<file path="config.mk">
export PLATFORM = asap7
export DESIGN_NAME = ex_muldiv_sequencer
export DESIGN_NICKNAME = d
export VERILOG_FILES = /design/src/rtl/rv32i_types.sv /design/src/rtl/muldiv_signfix.sv /design/src/rtl/ex_muldiv_sequencer.sv
export SDC_FILE = /design/constraint.sdc
export NUM_CORES = 1
export LEC_CHECK = 0
export ABC_AREA = 1
export BUFFER_PORTS_ARGS = -buffer_cell BUFx4_ASAP7_75t_R
export CAP_MARGIN = 40
export CORE_ASPECT_RATIO = 2
export CORE_MARGIN = 1
export CORE_UTILIZATION = 58
export CORNER = WC
export CTS_BUF_LIST = BUFx16f_ASAP7_75t_R
export CTS_CLUSTER_DIAMETER = 50
export DETAILED_ROUTE_END_ITERATION = 12
export GPL_TIMING_DRIVEN = 0
export PLACE_DENSITY = 0.78
export SETUP_SLACK_MARGIN = 15.0
export SYNTH_ARGS = -nofsm -noshare
export SYNTH_HDL_FRONTEND = slang
export SYNTH_SLANG_ARGS = --single-unit
</file>
<file path="constraint.sdc">
# times in ps, capacitances in fF
create_clock -name clk -period 596 [get_ports clk]
set_input_delay 29.8 -clock clk [delete_from_list [all_inputs] [get_ports clk]]
set_output_delay 29.8 -clock clk [all_outputs]
set_load 1 [all_outputs]
</file>
<file path="src/rtl/rv32i_types.sv">
// Shared RV32I pipeline types: M-extension funct3 encodings,
// iteration count, and the decoded control word.
package rv32i_types;

    localparam int MULDIV_ITERS = 32;

    typedef enum logic [2:0] {
        F3_MUL    = 3'd0,
        F3_MULH   = 3'd1,
        F3_MULHSU = 3'd2,
        F3_MULHU  = 3'd3,
        F3_DIV    = 3'd4,
        F3_DIVU   = 3'd5,
        F3_REM    = 3'd6,
        F3_REMU   = 3'd7
    } muldiv_funct3_t;

    typedef struct packed {
        logic reg_we;
        logic mem_rd;
        logic mem_wr;
        logic alu_src;
        logic muldiv_en;
    } ctrl_word_t;

endpackage

</file>
<file path="src/rtl/muldiv_signfix.sv">
// Two-lane conditional two's-complement negation.
// Ports: x/y values in, neg_x/neg_y negate enables, fx/fy results out.
module muldiv_signfix #(
    parameter int WX = 32,
    parameter int WY = 32
) (
    input  logic [WX-1:0] x,
    input  logic          neg_x,
    input  logic [WY-1:0] y,
    input  logic          neg_y,
    output logic [WX-1:0] fx,
    output logic [WY-1:0] fy
);

    assign fx = neg_x ? -x : x;
    assign fy = neg_y ? -y : y;

endmodule

</file>
<file path="src/rtl/ex_muldiv_sequencer.sv">
// Iterative RV32M multiply/divide sequencer beside the EX ALU.
// Ports: start_i/funct3_i/a_i/b_i op in, flush_i kill, stall_o, done_o, result_o.
module ex_muldiv_sequencer
    import rv32i_types::*;
#(
    parameter int WIDTH = MULDIV_ITERS
) (
    input  logic             clk,
    input  logic             rst,
    input  logic             start_i,
    input  logic [2:0]       funct3_i,
    input  logic [WIDTH-1:0] a_i,
    input  logic [WIDTH-1:0] b_i,
    input  logic             flush_i,
    output logic             stall_o,
    output logic             done_o,
    output logic [WIDTH-1:0] result_o
);

    localparam int CW = $clog2(WIDTH) + 1;

    typedef enum logic [2:0] {IDLE, MUL, DIV, FIX, DONE} state_t;

    state_t             state_q, state_d;
    logic [CW-1:0]      cnt_q, cnt_d;
    // MUL: {partial hi, multiplier}; DIV: {remainder, quotient}
    logic [2*WIDTH-1:0] acc_q, acc_d;
    logic [WIDTH-1:0]   b_q, b_d;
    logic [2:0]         f3_q, f3_d;
    logic               nq_q, nq_d;
    logic               nr_q, nr_d;
    logic [WIDTH-1:0]   res_q, res_d;

    logic             a_sgn, b_sgn, a_neg, b_neg;
    logic [WIDTH-1:0] a_mag, b_mag;

    always_comb begin
        a_sgn = 1'b0;
        b_sgn = 1'b0;
        unique case (muldiv_funct3_t'(funct3_i))
            F3_MULH, F3_DIV, F3_REM: begin
                a_sgn = 1'b1;
                b_sgn = 1'b1;
            end
            F3_MULHSU: a_sgn = 1'b1;
            default: ;
        endcase
    end

    assign a_neg = a_sgn & a_i[WIDTH-1];
    assign b_neg = b_sgn & b_i[WIDTH-1];

    muldiv_signfix #(.WX(WIDTH), .WY(WIDTH)) u_opfix (
        .x     (a_i),
        .neg_x (a_neg),
        .y     (b_i),
        .neg_y (b_neg),
        .fx    (a_mag),
        .fy    (b_mag)
    );

    logic [2*WIDTH-1:0] fix_x, fx;
    logic [WIDTH-1:0]   fy, sel;

    // Product negation spans the full double word (MULHSU high word).
    assign fix_x = f3_q[2] ? {{WIDTH{1'b0}}, acc_q[WIDTH-1:0]} : acc_q;

    muldiv_signfix #(.WX(2*WIDTH), .WY(WIDTH)) u_resfix (
        .x     (fix_x),
        .neg_x (nq_q),
        .y     (acc_q[2*WIDTH-1:WIDTH]),
        .neg_y (nr_q),
        .fx    (fx),
        .fy    (fy)
    );

    always_comb begin
        sel = fy;
        unique case (muldiv_funct3_t'(f3_q))
            F3_MUL:                       sel = fx[WIDTH-1:0];
            F3_MULH, F3_MULHSU, F3_MULHU: sel = fx[2*WIDTH-1:WIDTH];
            F3_DIV, F3_DIVU:              sel = fx[WIDTH-1:0];
            default:                      sel = fy;
        endcase
    end

    logic [WIDTH:0]     mul_sum, rem_sh, diff;
    logic [2*WIDTH-1:0] mul_nxt, div_nxt;
    logic               last, ovf;

    assign mul_sum = {1'b0, acc_q[2*WIDTH-1:WIDTH]}
                   + (acc_q[0] ? {1'b0, b_q} : '0);
    assign mul_nxt = {mul_sum, acc_q[WIDTH-1:1]};
    assign rem_sh  = {acc_q[2*WIDTH-1:WIDTH], acc_q[WIDTH-1]};
    assign diff    = rem_sh - {1'b0, b_q};
    assign div_nxt = diff[WIDTH]
                   ? {rem_sh[WIDTH-1:0], acc_q[WIDTH-2:0], 1'b0}
                   : {diff[WIDTH-1:0], acc_q[WIDTH-2:0], 1'b1};
    assign last    = (cnt_q == CW'(WIDTH - 1));
    assign ovf     = a_sgn && (a_i == {1'b1, {(WIDTH-1){1'b0}}})
                   && (b_i == '1);

    always_comb begin
        state_d = state_q;
        cnt_d   = cnt_q;
        acc_d   = acc_q;
        b_d     = b_q;
        f3_d    = f3_q;
        nq_d    = nq_q;
        nr_d    = nr_q;
        res_d   = res_q;
        if (flush_i) begin
            state_d = IDLE;
        end else begin
            unique case (state_q)
                IDLE: if (start_i) begin
                    f3_d  = funct3_i;
                    b_d   = b_mag;
                    nq_d  = a_neg ^ b_neg;
                    nr_d  = a_neg;
                    cnt_d = '0;
                    acc_d = {{WIDTH{1'b0}}, a_mag};
                    if (!funct3_i[2]) begin
                        state_d = MUL;
                    end else if (b_i == '0) begin
                        res_d   = funct3_i[1] ? a_i : '1;
                        state_d = DONE;
                    end else if (ovf) begin
                        res_d   = funct3_i[1] ? '0 : a_i;
                        state_d = DONE;
                    end else begin
                        state_d = DIV;
                    end
                end
                MUL: begin
                    acc_d = mul_nxt;
                    cnt_d = cnt_q + 1'b1;
                    if (last) state_d = FIX;
                end
                DIV: begin
                    acc_d = div_nxt;
                    cnt_d = cnt_q + 1'b1;
                    if (last) state_d = FIX;
                end
                FIX: begin
                    res_d   = sel;
                    state_d = DONE;
                end
                DONE:    state_d = IDLE;
                default: state_d = IDLE;
            endcase
        end
    end

    always_ff @(posedge clk or negedge rst) begin
        if (!rst) begin
            state_q <= IDLE;
            cnt_q   <= '0;
            acc_q   <= '0;
            b_q     <= '0;
            f3_q    <= '0;
            nq_q    <= 1'b0;
            nr_q    <= 1'b0;
            res_q   <= '0;
        end else begin
            state_q <= state_d;
            cnt_q   <= cnt_d;
            acc_q   <= acc_d;
            b_q     <= b_d;
            f3_q    <= f3_d;
            nq_q    <= nq_d;
            nr_q    <= nr_d;
            res_q   <= res_d;
        end
    end

    // Reset gates stall so the pipeline is released while rst is held.
    assign stall_o  = rst & (((state_q == IDLE) & start_i & ~flush_i)
                    | (state_q == MUL) | (state_q == DIV)
                    | (state_q == FIX));
    assign done_o   = (state_q == DONE);
    assign result_o = res_q;

endmodule

</file>
==> flow_summary.ini, run 1 <==
[drt]
avgViaCountPerCell = 7.84
drc = 0
postRouteAntennaNets = 0
dr.first_iter.drc_count = 418
routedWlPerCell_um = 2.97
drtPass1Iterations = 4
postRouteWirelength_mm = 10.4
num_vias = 27400

[die]
start_util = 0.587
die_x_um = 18.3
fp.dieArea_um2 = 635
rows = 120
core_region_area_um2 = 527
fp.dieH_um = 34.7
num_io_pins = 105

[outcome]
status = finished, violations left
violations = setup timing

[setup_path]
worstPathMaxFanout = 5
end_kind = flop
cpMostUsedCell = AOI21x1
path_cells = BUFx6f, INVx6, NOR2x2, FAx1, OAI21x1, AOI21x1, NAND2x1, AOI21x1, OAI21x1, NAND3x1, NAND2x1, BUFx3, BUFx12f, AOI21x1, AOI21x1, AOI21x1
crit_required_ps = 647
critPathSlowestCell = DFFASRHQNx1
ff2ff_path_depth = 16
rrSetupSlack_ps = -43
max_stage_delay_ps = 91
arrival_ps = 689
path_class = reg2reg
r2r-end = acc_q[62]$_DFFE_PN0P_
worstReg2RegStart = acc_q[31]$_DFFE_PN0P_
crit_path_start_kind = flop

[layout]
seqCellArea_um2 = 53.8
nets = 3317
stdcell_count = 3497
area_growth_pct = 16.6
fin_area_um2 = 361
drive_above_1_share = 0.283
multi_input_area_um2 = 229
antenna_cells = 0
n_fill_cell = 2820

[pwr]
p_leak_uw = 3.81
power-per-cell-area_nw_per_um2 = 11200
p_total_uw = 4040
power.ir.vdd_worst_v = 0.00631

[global_route]
grt_use_total = 0.194
grt_max_degree = 54
grt_first_pass_wirelength_mm = 14.7
overflow = 0
first_global_vias = 25900

[sta]
finalSetupViolations = 33
rsz0062_at_grt = true
max_slew_margin = 0.406
drv_slew = 0
setup_tns_ps = -989
min_period_over_period = 1.07
fmax_mhz = 1570
hold_violations = 0
fin_worst_skew_ps = 14.9
fin_ws_ps = -42.8
finalCriticalPeriod_ps = 639
holdWs_ps = 5.38
worst_pin_slew_ps = 190

[placement]
gp_congestion = 0.800
dp.cells = 3312
port_buffers = 101
dp_hpwl_mm = 8.73
dpl-instance-area_um2 = 334

[clock_tree]
numCtsBuffers = 17
clk_pin_slew_ps = 19
root_buffer = BUFx16f
clockBufferDepth = 2
cts_tree = done
cts_sinks = 142
h-tree-depth = 4
clk-insertion-delay-late_ps = 94

[logic_synthesis]
yosysSeqAreaShare = 0.174
synthCells = 2828
syn-cell-area_um2 = 309
synth.ff_latch_count = 142
avgSynthCellArea_um2 = 0.109
ys.flop_type = DFFASRHQNx1
synthArstFlopShare = 1.00
synth_cell_type_count = 42
yosysWarnings = 1

[worst_hold_path]
min-delay-start = funct3_i[0]
hold_path_end = f3_q[0]$_DFFE_PN0P_
hold_class = in2reg
min_path_cells = 3

[run]
maxCapViolCount = 0
metal layers:
| layer | wire (µm) | global-route usage | part of all wire |
|---|---|---|---|
| M2 | 2270 | 0.273 | 0.22 |
| M5 | 1600 | 0.185 | 0.15 |
| M6 | 7 | 0.000388 | 0.00067 |
| M3 | 5490 | 0.443 | 0.53 |
| M7 | 157 | 0.0237 | 0.015 |
| M4 | 851 | 0.0280 | 0.082 |
state kept, by name (all words and copies together), names as in the netlist:
name,count
acc_q,64
b_q,32
result_o,32
cnt_q,6
f3_q,3
state_q,3
nq_q,1
nr_q,1
where the power goes:
group          switching (µW)  internal (µW)  total [µW]
clock                     121            166         288
combinational            1960           1340        3300
sequential               85.9            371         457
placed cells by master, fill, tap and decap left out, drive strengths merged:
cell / n
AND2: 126
AND3: 96
AND4: 18
AO21: 178
AO22: 1
AO221: 10
AO31: 1
AO32: 11
AOI21: 312
AOI211: 2
AOI22: 15
AOI221: 18
BUF: 414
CKINVDC: 3
DFFASRHQN: 142
FA: 2
INV: 421
NAND2: 340
NAND3: 35
NOR2: 382
NOR3: 12
OA21: 80
OA211: 6
OA22: 11
OAI21: 254
OAI22: 2
OR2: 17
OR3: 38
OR4: 7
OR5: 1
TIEHI: 142
XNOR2: 35
XOR2: 125
logic make-up (layout without fill, tap and decap cells):
logic type                 count (synthesis)  in the layout  synth area share
xor gates and xnor gates                 160            160            0.0830
DFF                                      142            142             0.174
buffers and inverters                    550            838            0.0955
AOI/OAI and AO/OA                        901            901             0.329
adders and majority gates                  2              2           0.00132
and+or+nand+nor                         1072           1072             0.317
other                                      1            142          0.000141
metrics by stage:
step | utilization | setup slack, ps
2_1_floorplan | - | -4.35
3_3_place_gp | 0.633 | -101
3_5_place_dp | 0.635 | -113
4_1_cts | 0.679 | -28.0
5_1_grt | 0.685 | -57.4
6_report | 0.685 | -42.8
cell usage after synthesis, types with 33 or more instances:
| cell | count | area (µm²) |
|---|---|---|
| AOI21x1 | 312 | 36.4 |
| AND3x1 | 96 | 8.40 |
| OAI21x1 | 254 | 29.6 |
| INVx1 | 391 | 17.1 |
| XOR2x2 | 125 | 20.0 |
| AND2x2 | 125 | 10.9 |
| NAND3x1 | 35 | 5.61 |
| NAND2x1 | 336 | 29.4 |
| DFFASRHQNx1 | 142 | 53.8 |
| AO21x1 | 178 | 15.6 |
| NOR2x1 | 377 | 33.0 |
| XNOR2x2 | 33 | 5.29 |
| OA21x2 | 80 | 8.16 |
| BUFx2 | 104 | 7.58 |
| OR3x1 | 38 | 3.32 |
final cells by class:
cell class                 instances  area share
multi-input combinational       2135       0.636
sequential                       142       0.149
timing repair buffer             256      0.0693
inverter                         409      0.0515
buffer                           141      0.0359
tap                              240      0.0194
tie                              142      0.0172
clock buffer                      17      0.0151
clock inverter                    15     0.00623
critical path, delay by kind of cell, from the launching register on:
kind / cells / cell delay (ps)
simple gates: 4 / 102
buf+inv: 4 / 121
flops: 1 / 91
compound gates: 7 / 212
fa+ha+maj: 1 / 62
how the worst max path moves through the flow:
| stage | start | end | slack [ps] | depth (start not counted) |
|---|---|---|---|---|
| 2_1_floorplan | acc_q[31]$_DFFE_PN0P_ | acc_q[53]$_DFFE_PN0P_ | -4 | 16 |
| 3_3_place_gp | acc_q[53]$_DFFE_PN0P_ | acc_q[53]$_DFFE_PN0P_ | -101 | 14 |
| 3_5_place_dp | acc_q[53]$_DFFE_PN0P_ | acc_q[53]$_DFFE_PN0P_ | -113 | 14 |
| 4_1_cts | acc_q[31]$_DFFE_PN0P_ | acc_q[53]$_DFFE_PN0P_ | -28 | 16 |
| 5_1_grt | acc_q[31]$_DFFE_PN0P_ | acc_q[62]$_DFFE_PN0P_ | -57 | 16 |
| 6_report | acc_q[31]$_DFFE_PN0P_ | acc_q[62]$_DFFE_PN0P_ | -43 | 16 |
timing repair:
item / CTS / global route
gates cloned: 3 / 2
endpoints found under the setup margin: 93 / 89
hold endpoints to repair: 52 / 0
pin swaps: 77 / 44
setup buffers: 113 / 19
hold buffers: 17 / 0
Note: power is estimated with default switching activity, not from simulation.
==> run 2: changes to the inputs <==
--- a/config.mk
+++ b/config.mk
@@ -18,6 +18,7 @@
 export GPL_TIMING_DRIVEN = 0
 export PLACE_DENSITY = 0.78
 export SETUP_SLACK_MARGIN = 15.0
+export SLEW_MARGIN = 30
 export SYNTH_ARGS = -nofsm -noshare
 export SYNTH_HDL_FRONTEND = slang
 export SYNTH_SLANG_ARGS = --single-unit
==> constraint.sdc (replaced) <==
# times in ps, capacitances in fF
create_clock -name clk -period 596 [get_ports clk]
set_input_delay 149 -clock clk [delete_from_list [all_inputs] [get_ports clk]]
set_output_delay 149 -clock clk [all_outputs]
set_load 1 [all_outputs]
==> flow_summary.ini, run 2 (synthesis gave the netlist of run 1 again) <==
[global_route]
grt_use_total = 0.194
overflow = 0
first_global_vias = 25600
grt_max_degree = 61
grt_first_pass_wirelength_mm = 14.8

[run]
maxCapViolCount = 0

[layout]
area_growth_pct = 17.1
drive_above_1_share = 0.290
n_fill_cell = 2882
largest_reg_flops = 64
utilization = 0.688
top_register = acc_q
nets = 3313
final_common_cell = INVx1
antenna_cells = 0
layout_common_cells = INVx1 (370), NOR2x1 (350), AOI21x1 (312), NAND2x1 (304), OAI21x1 (254)

[drt]
drtPass1Iterations = 4
drc = 0
dr.first_iter.drc_count = 436
avgViaCountPerCell = 7.76
postRouteWirelength_mm = 10.4
postRouteAntennaNets = 0
num_vias = 27100
routedWlPerCell_um = 2.97

[sta]
max_slew_margin = 0.379
fin_worst_skew_ps = 12.8
holdWs_ps = 52.5
rsz0062_at_grt = true
worst_pin_slew_ps = 199
hold_violations = 0
finalSetupViolations = 34
min_period_over_period = 1.08
fmax_mhz = 1550
fin_ws_ps = -47.4
finalCriticalPeriod_ps = 643
drv_slew = 0

[setup_path]
end_kind = flop
crit_path_start_kind = flop
worstPathMaxFanout = 7
cpMostUsedCell = AOI21x1
path_class = reg2reg
max_stage_delay_ps = 91
critPathSlowestCell = DFFASRHQNx1
crit_required_ps = 647
arrival_ps = 694
path_cells = BUFx6f, INVx6, NOR2x2, FAx1, OAI21x1, AOI21x1, NAND2x1, AOI21x1, OAI21x1, NAND3x1, NAND2x2, BUFx6f, BUFx12f, AOI21x1, OAI21x1, AOI21x1

[pwr]
power-per-cell-area_nw_per_um2 = 11200
power.ir.vdd_worst_v = 0.00598
p_leak_uw = 3.85

[worst_hold_path]
hold_class = in2async

[die]
num_io_pins = 105
fp.dieH_um = 34.7
rows = 120
fp.dieArea_um2 = 635
die_x_um = 18.3
core_region_area_um2 = 527
start_util = 0.587

[placement]
gp_congestion = 0.823
port_buffers = 101
dp_hpwl_mm = 8.70

[clock_tree]
clk-insertion-delay-late_ps = 93
clockBufferDepth = 2
cts_sinks = 142
clk_pin_slew_ps = 21
numCtsBuffers = 17
h-tree-depth = 4
root_buffer = BUFx16f
cts_tree = done

[outcome]
status = finished, violations left
violations = setup timing
==> run 2: changes by cell type in the layout (fill, tap and decap cells not counted), sizes merged <==
cell / previous run / this run
INV: 421 / 419
CKINVDC: 3 / 4
BUF: 414 / 410
==> run 2: per-layer routing <==
layer	wire, µm	up-vias	track usage	part of all wire
M1	-	9861	-	-
M6	3	13	0	0.00029
M7	32	-	0.00351	0.0031
M3	5600	2035	0.445	0.54
M4	788	606	0.0256	0.076
M2	2320	14600	0.277	0.22
M5	1650	15	0.194	0.16
==> run 2: repair_timing <==
item	CTS	global route
hold buffers	0	0
gates resized for setup	98	63
pin swaps	58	67
cloned	3	3
setup buffers	112	32
hold endpoints to repair	0	0
setup endpoints to repair	98	89
==> run 2: area by class of cell <==
type	count	area [µm²]	area share
clock buffer	17	5.45	0.0151
inverter	409	18.6	0.0515
tie	142	6.21	0.0172
sequential	142	53.8	0.149
tap	240	7.00	0.0193
timing repair buffer	252	24.9	0.0688
clock inverter	14	2.33	0.00644
multi-input combinational	2135	231	0.637
buffer	141	13.0	0.0358
==> run 2: worst paths after layout <==
kind	end	depth (start not counted)	slack [ps]	start
setup reg to reg	acc_q[51]$_DFFE_PN0P_	16	-47	acc_q[31]$_DFFE_PN0P_
setup / recovery	acc_q[51]$_DFFE_PN0P_	16	-47	acc_q[31]$_DFFE_PN0P_
max in group asynchronous	acc_q[60]$_DFFE_PN0P_	2	399	rst
hold / removal	result_o[2]$_DFFE_PN0P_	1	53	rst
hold reg to reg	acc_q[2]$_DFFE_PN0P_	1	103	acc_q[2]$_DFFE_PN0P_
min in group clk	acc_q[2]$_DFFE_PN0P_	1	103	acc_q[2]$_DFFE_PN0P_
==> run 2: stage by stage <==
stage	std cells	setup WS, ps	TNS, ps	total power, µW	area (µm²)
after global routing	3492	-61.3	-1573	4150	362
after floorplan	2969	-4.35	-8.22	2930	317
after global placement	3310	-126	-7816	3390	334
final	3492	-47.4	-1126	4050	362
after CTS	3458	-29.1	-535	3920	357
after detailed placement	3312	-133	-8166	3430	335
==> run 2: critical path: cells and delay by family (launching register included) <==
family                   cells  cell delay, ps
AO/OA/AOI/OAI                7             208
buffers and inverters        4             125
AND/OR/NAND/NOR              4             106
flip-flops                   1              91
adder cells (fa/ha/maj)      1              61
==> run 2: where the power goes <==
| group | internal, µW | switching [µW] |
|---|---|---|
| Sequential | 371 | 86.5 |
| Clock | 166 | 122 |
| Combinational | 1340 | 1960 |
| Total | 1880 | 2170 |
==> run 3: changes to the inputs <==
--- a/config.mk
+++ b/config.mk
@@ -6,7 +6,7 @@
 export NUM_CORES = 1
 export LEC_CHECK = 0
 export ABC_AREA = 1
-export BUFFER_PORTS_ARGS = -buffer_cell BUFx4_ASAP7_75t_R
+export BUFFER_PORTS_ARGS = -buffer_cell BUFx2_ASAP7_75t_R
 export CAP_MARGIN = 40
 export CORE_ASPECT_RATIO = 2
 export CORE_MARGIN = 1
==> flow_summary.ini, run 3 (synthesis gave the netlist of run 1 again) <==
[clock_tree]
clk-insertion-delay-late_ps = 90
cts_tree = done
numCtsBuffers = 17
clockBufferDepth = 2
clk_pin_slew_ps = 21
h-tree-depth = 4
root_buffer = BUFx16f
cts_sinks = 142
hold_buffers = 0

[pwr]
p_switching_uw = 2180
power.ir.vdd_worst_v = 0.00539
power.internal_uw = 1870
p_sw_frac = 0.538
clockPowerShare = 0.071
seqPwrFrac = 0.112
p_leak_uw = 3.76
power-per-cell-area_nw_per_um2 = 11300
p_total_uw = 4060
comb_power_share = 0.817

[layout]
final_common_cell = INVx1
utilization = 0.683
antenna_cells = 0
drive_above_1_share = 0.290
largest_reg_flops = 64
area_growth_pct = 16.3
n_fill_cell = 2792
top_register = acc_q
layout_common_cells = INVx1 (369), NOR2x1 (355), AOI21x1 (312), NAND2x1 (308), BUFx2 (277)
nets = 3317
fin_area_um2 = 360

[global_route]
m3_usage = 0.445
grt_use_total = 0.195
grt_max_degree = 50
first_global_vias = 26000
busiest_layer = M3
gr-usage-m2 = 0.270
m4_usage = 0.0300
overflow = 0
grt_first_pass_wirelength_mm = 14.8

[die]
core_region_area_um2 = 527
fp.dieArea_um2 = 635
rows = 120
fp.dieH_um = 34.7
start_util = 0.587
num_io_pins = 105
die_x_um = 18.3

[placement]
port_buffers = 101
gp_congestion = 0.753
dp_hpwl_mm = 8.69
dpl-instance-area_um2 = 332

[sta]
min_period_over_period = 1.07
finalCriticalPeriod_ps = 640
fin_ws_ps = -44.3
worst_pin_slew_ps = 202
drv_slew = 0
rsz0062_at_grt = true
fin_worst_skew_ps = 9.65
hold_violations = 0
finalSetupViolations = 33
fmax_mhz = 1560
max_slew_margin = 0.369

[setup_path]
crit_start = acc_q[31]$_DFFE_PN0P_
max_stage_delay_ps = 91
worstReg2RegStart = acc_q[31]$_DFFE_PN0P_
path_class = reg2reg
arrival_ps = 691
path_cells = BUFx6f, INVx6, NOR2x2, FAx1, BUFx3, INVx2, NOR2x1, OAI21x1, OAI21x1, NAND2x1, AOI21x1, OAI21x1, NAND2x1, BUFx6f, BUFx12f, OAI21x1, AOI21x1
crit_path_start_kind = flop
critPathSlowestCell = DFFASRHQNx1
worstPathMaxFanout = 6
rrSetupSlack_ps = -44
crit_required_ps = 647
ff2ff_path_depth = 17
cpMostUsedCell = OAI21x1
end_kind = flop

[drt]
routed-wl-m3_mm = 5.65
drtPass1Iterations = 6
postRouteAntennaNets = 0
num_vias = 27500
postRouteWirelength_mm = 10.5
wl_m2_mm = 2.23
routedWlPerCell_um = 3.01
drc = 0
m4_length_um = 863
avgViaCountPerCell = 7.85
dr.first_iter.drc_count = 528

[outcome]
status = finished, violations left
violations = setup timing

[run]
maxCapViolCount = 0

[worst_hold_path]
hold_class = in2async
[run 3: final timing paths]
kind / end
worst max-delay path: acc_q[49]$_DFFE_PN0P_
worst min-delay path: cnt_q[5]$_DFFE_PN0P_
worst max register to register: acc_q[49]$_DFFE_PN0P_
worst min register to register: acc_q[2]$_DFFE_PN0P_
max in group asynchronous: acc_q[61]$_DFFE_PN0P_
min in group clk: acc_q[2]$_DFFE_PN0P_
[run 3: what timing repair did]
item / in CTS / in global routing
setup buffers: 110 / 38
hold endpoints to repair: 0 / 0
gates resized for setup: 95 / 68
endpoints found under the setup margin: 98 / 85
pin swaps: 72 / 78
gates cloned: 2 / 3
[run 3: power by group through the flow]
stage / clock network, µW / registers, µW / logic, µW
after global routing: 294 / 459 / 3390
after global placement: 0 / 494 / 2880
after detailed placement: 0 / 495 / 2910
final: 288 / 453 / 3310
after floorplan: 0 / 458 / 2470
after CTS: 287 / 452 / 3170
[run 3: per-layer routing]
metal  part of all wire  up-vias
M1                    -     9869
M2                 0.21    14700
M3                 0.54     2164
M4                0.082      659
M5                 0.16       37
M6              0.00076       30
M7                0.012        -
[run 3: through the flow]
step                      hold slack, ps  setup slack (ps)  setup TNS, ps  instances
after floorplan                     89.1             -4.35          -8.22       2969
after global placement              96.4              -331          -9316       3310
after detailed placement            96.7              -136          -8244       3312
after CTS                           65.4             -30.4           -541       3455
after global routing                64.3             -53.9          -1472       3496
final                               65.4             -44.3          -1074       3496
[run 3: worst max-delay path: cells and delay by family, from the launching register on]
kind / cells / cell delay [ps]
buf+inv: 6 / 189
compound gates: 6 / 159
simple gates: 4 / 98
flops: 1 / 91
fa+ha+maj: 1 / 56
[run 3: area by class of cell]
type,instances,area (µm²),share of cell area
Inverter,409,18.7,0.0519
Sequential cell,142,53.8,0.150
Buffer,141,13.5,0.0374
Tap cell,240,7.00,0.0194
Tie cell,142,6.21,0.0173
Multi-Input combinational cell,2135,231,0.641
Timing Repair Buffer,256,22.2,0.0616
Clock inverter,14,2.36,0.00656
Clock buffer,17,5.45,0.0152
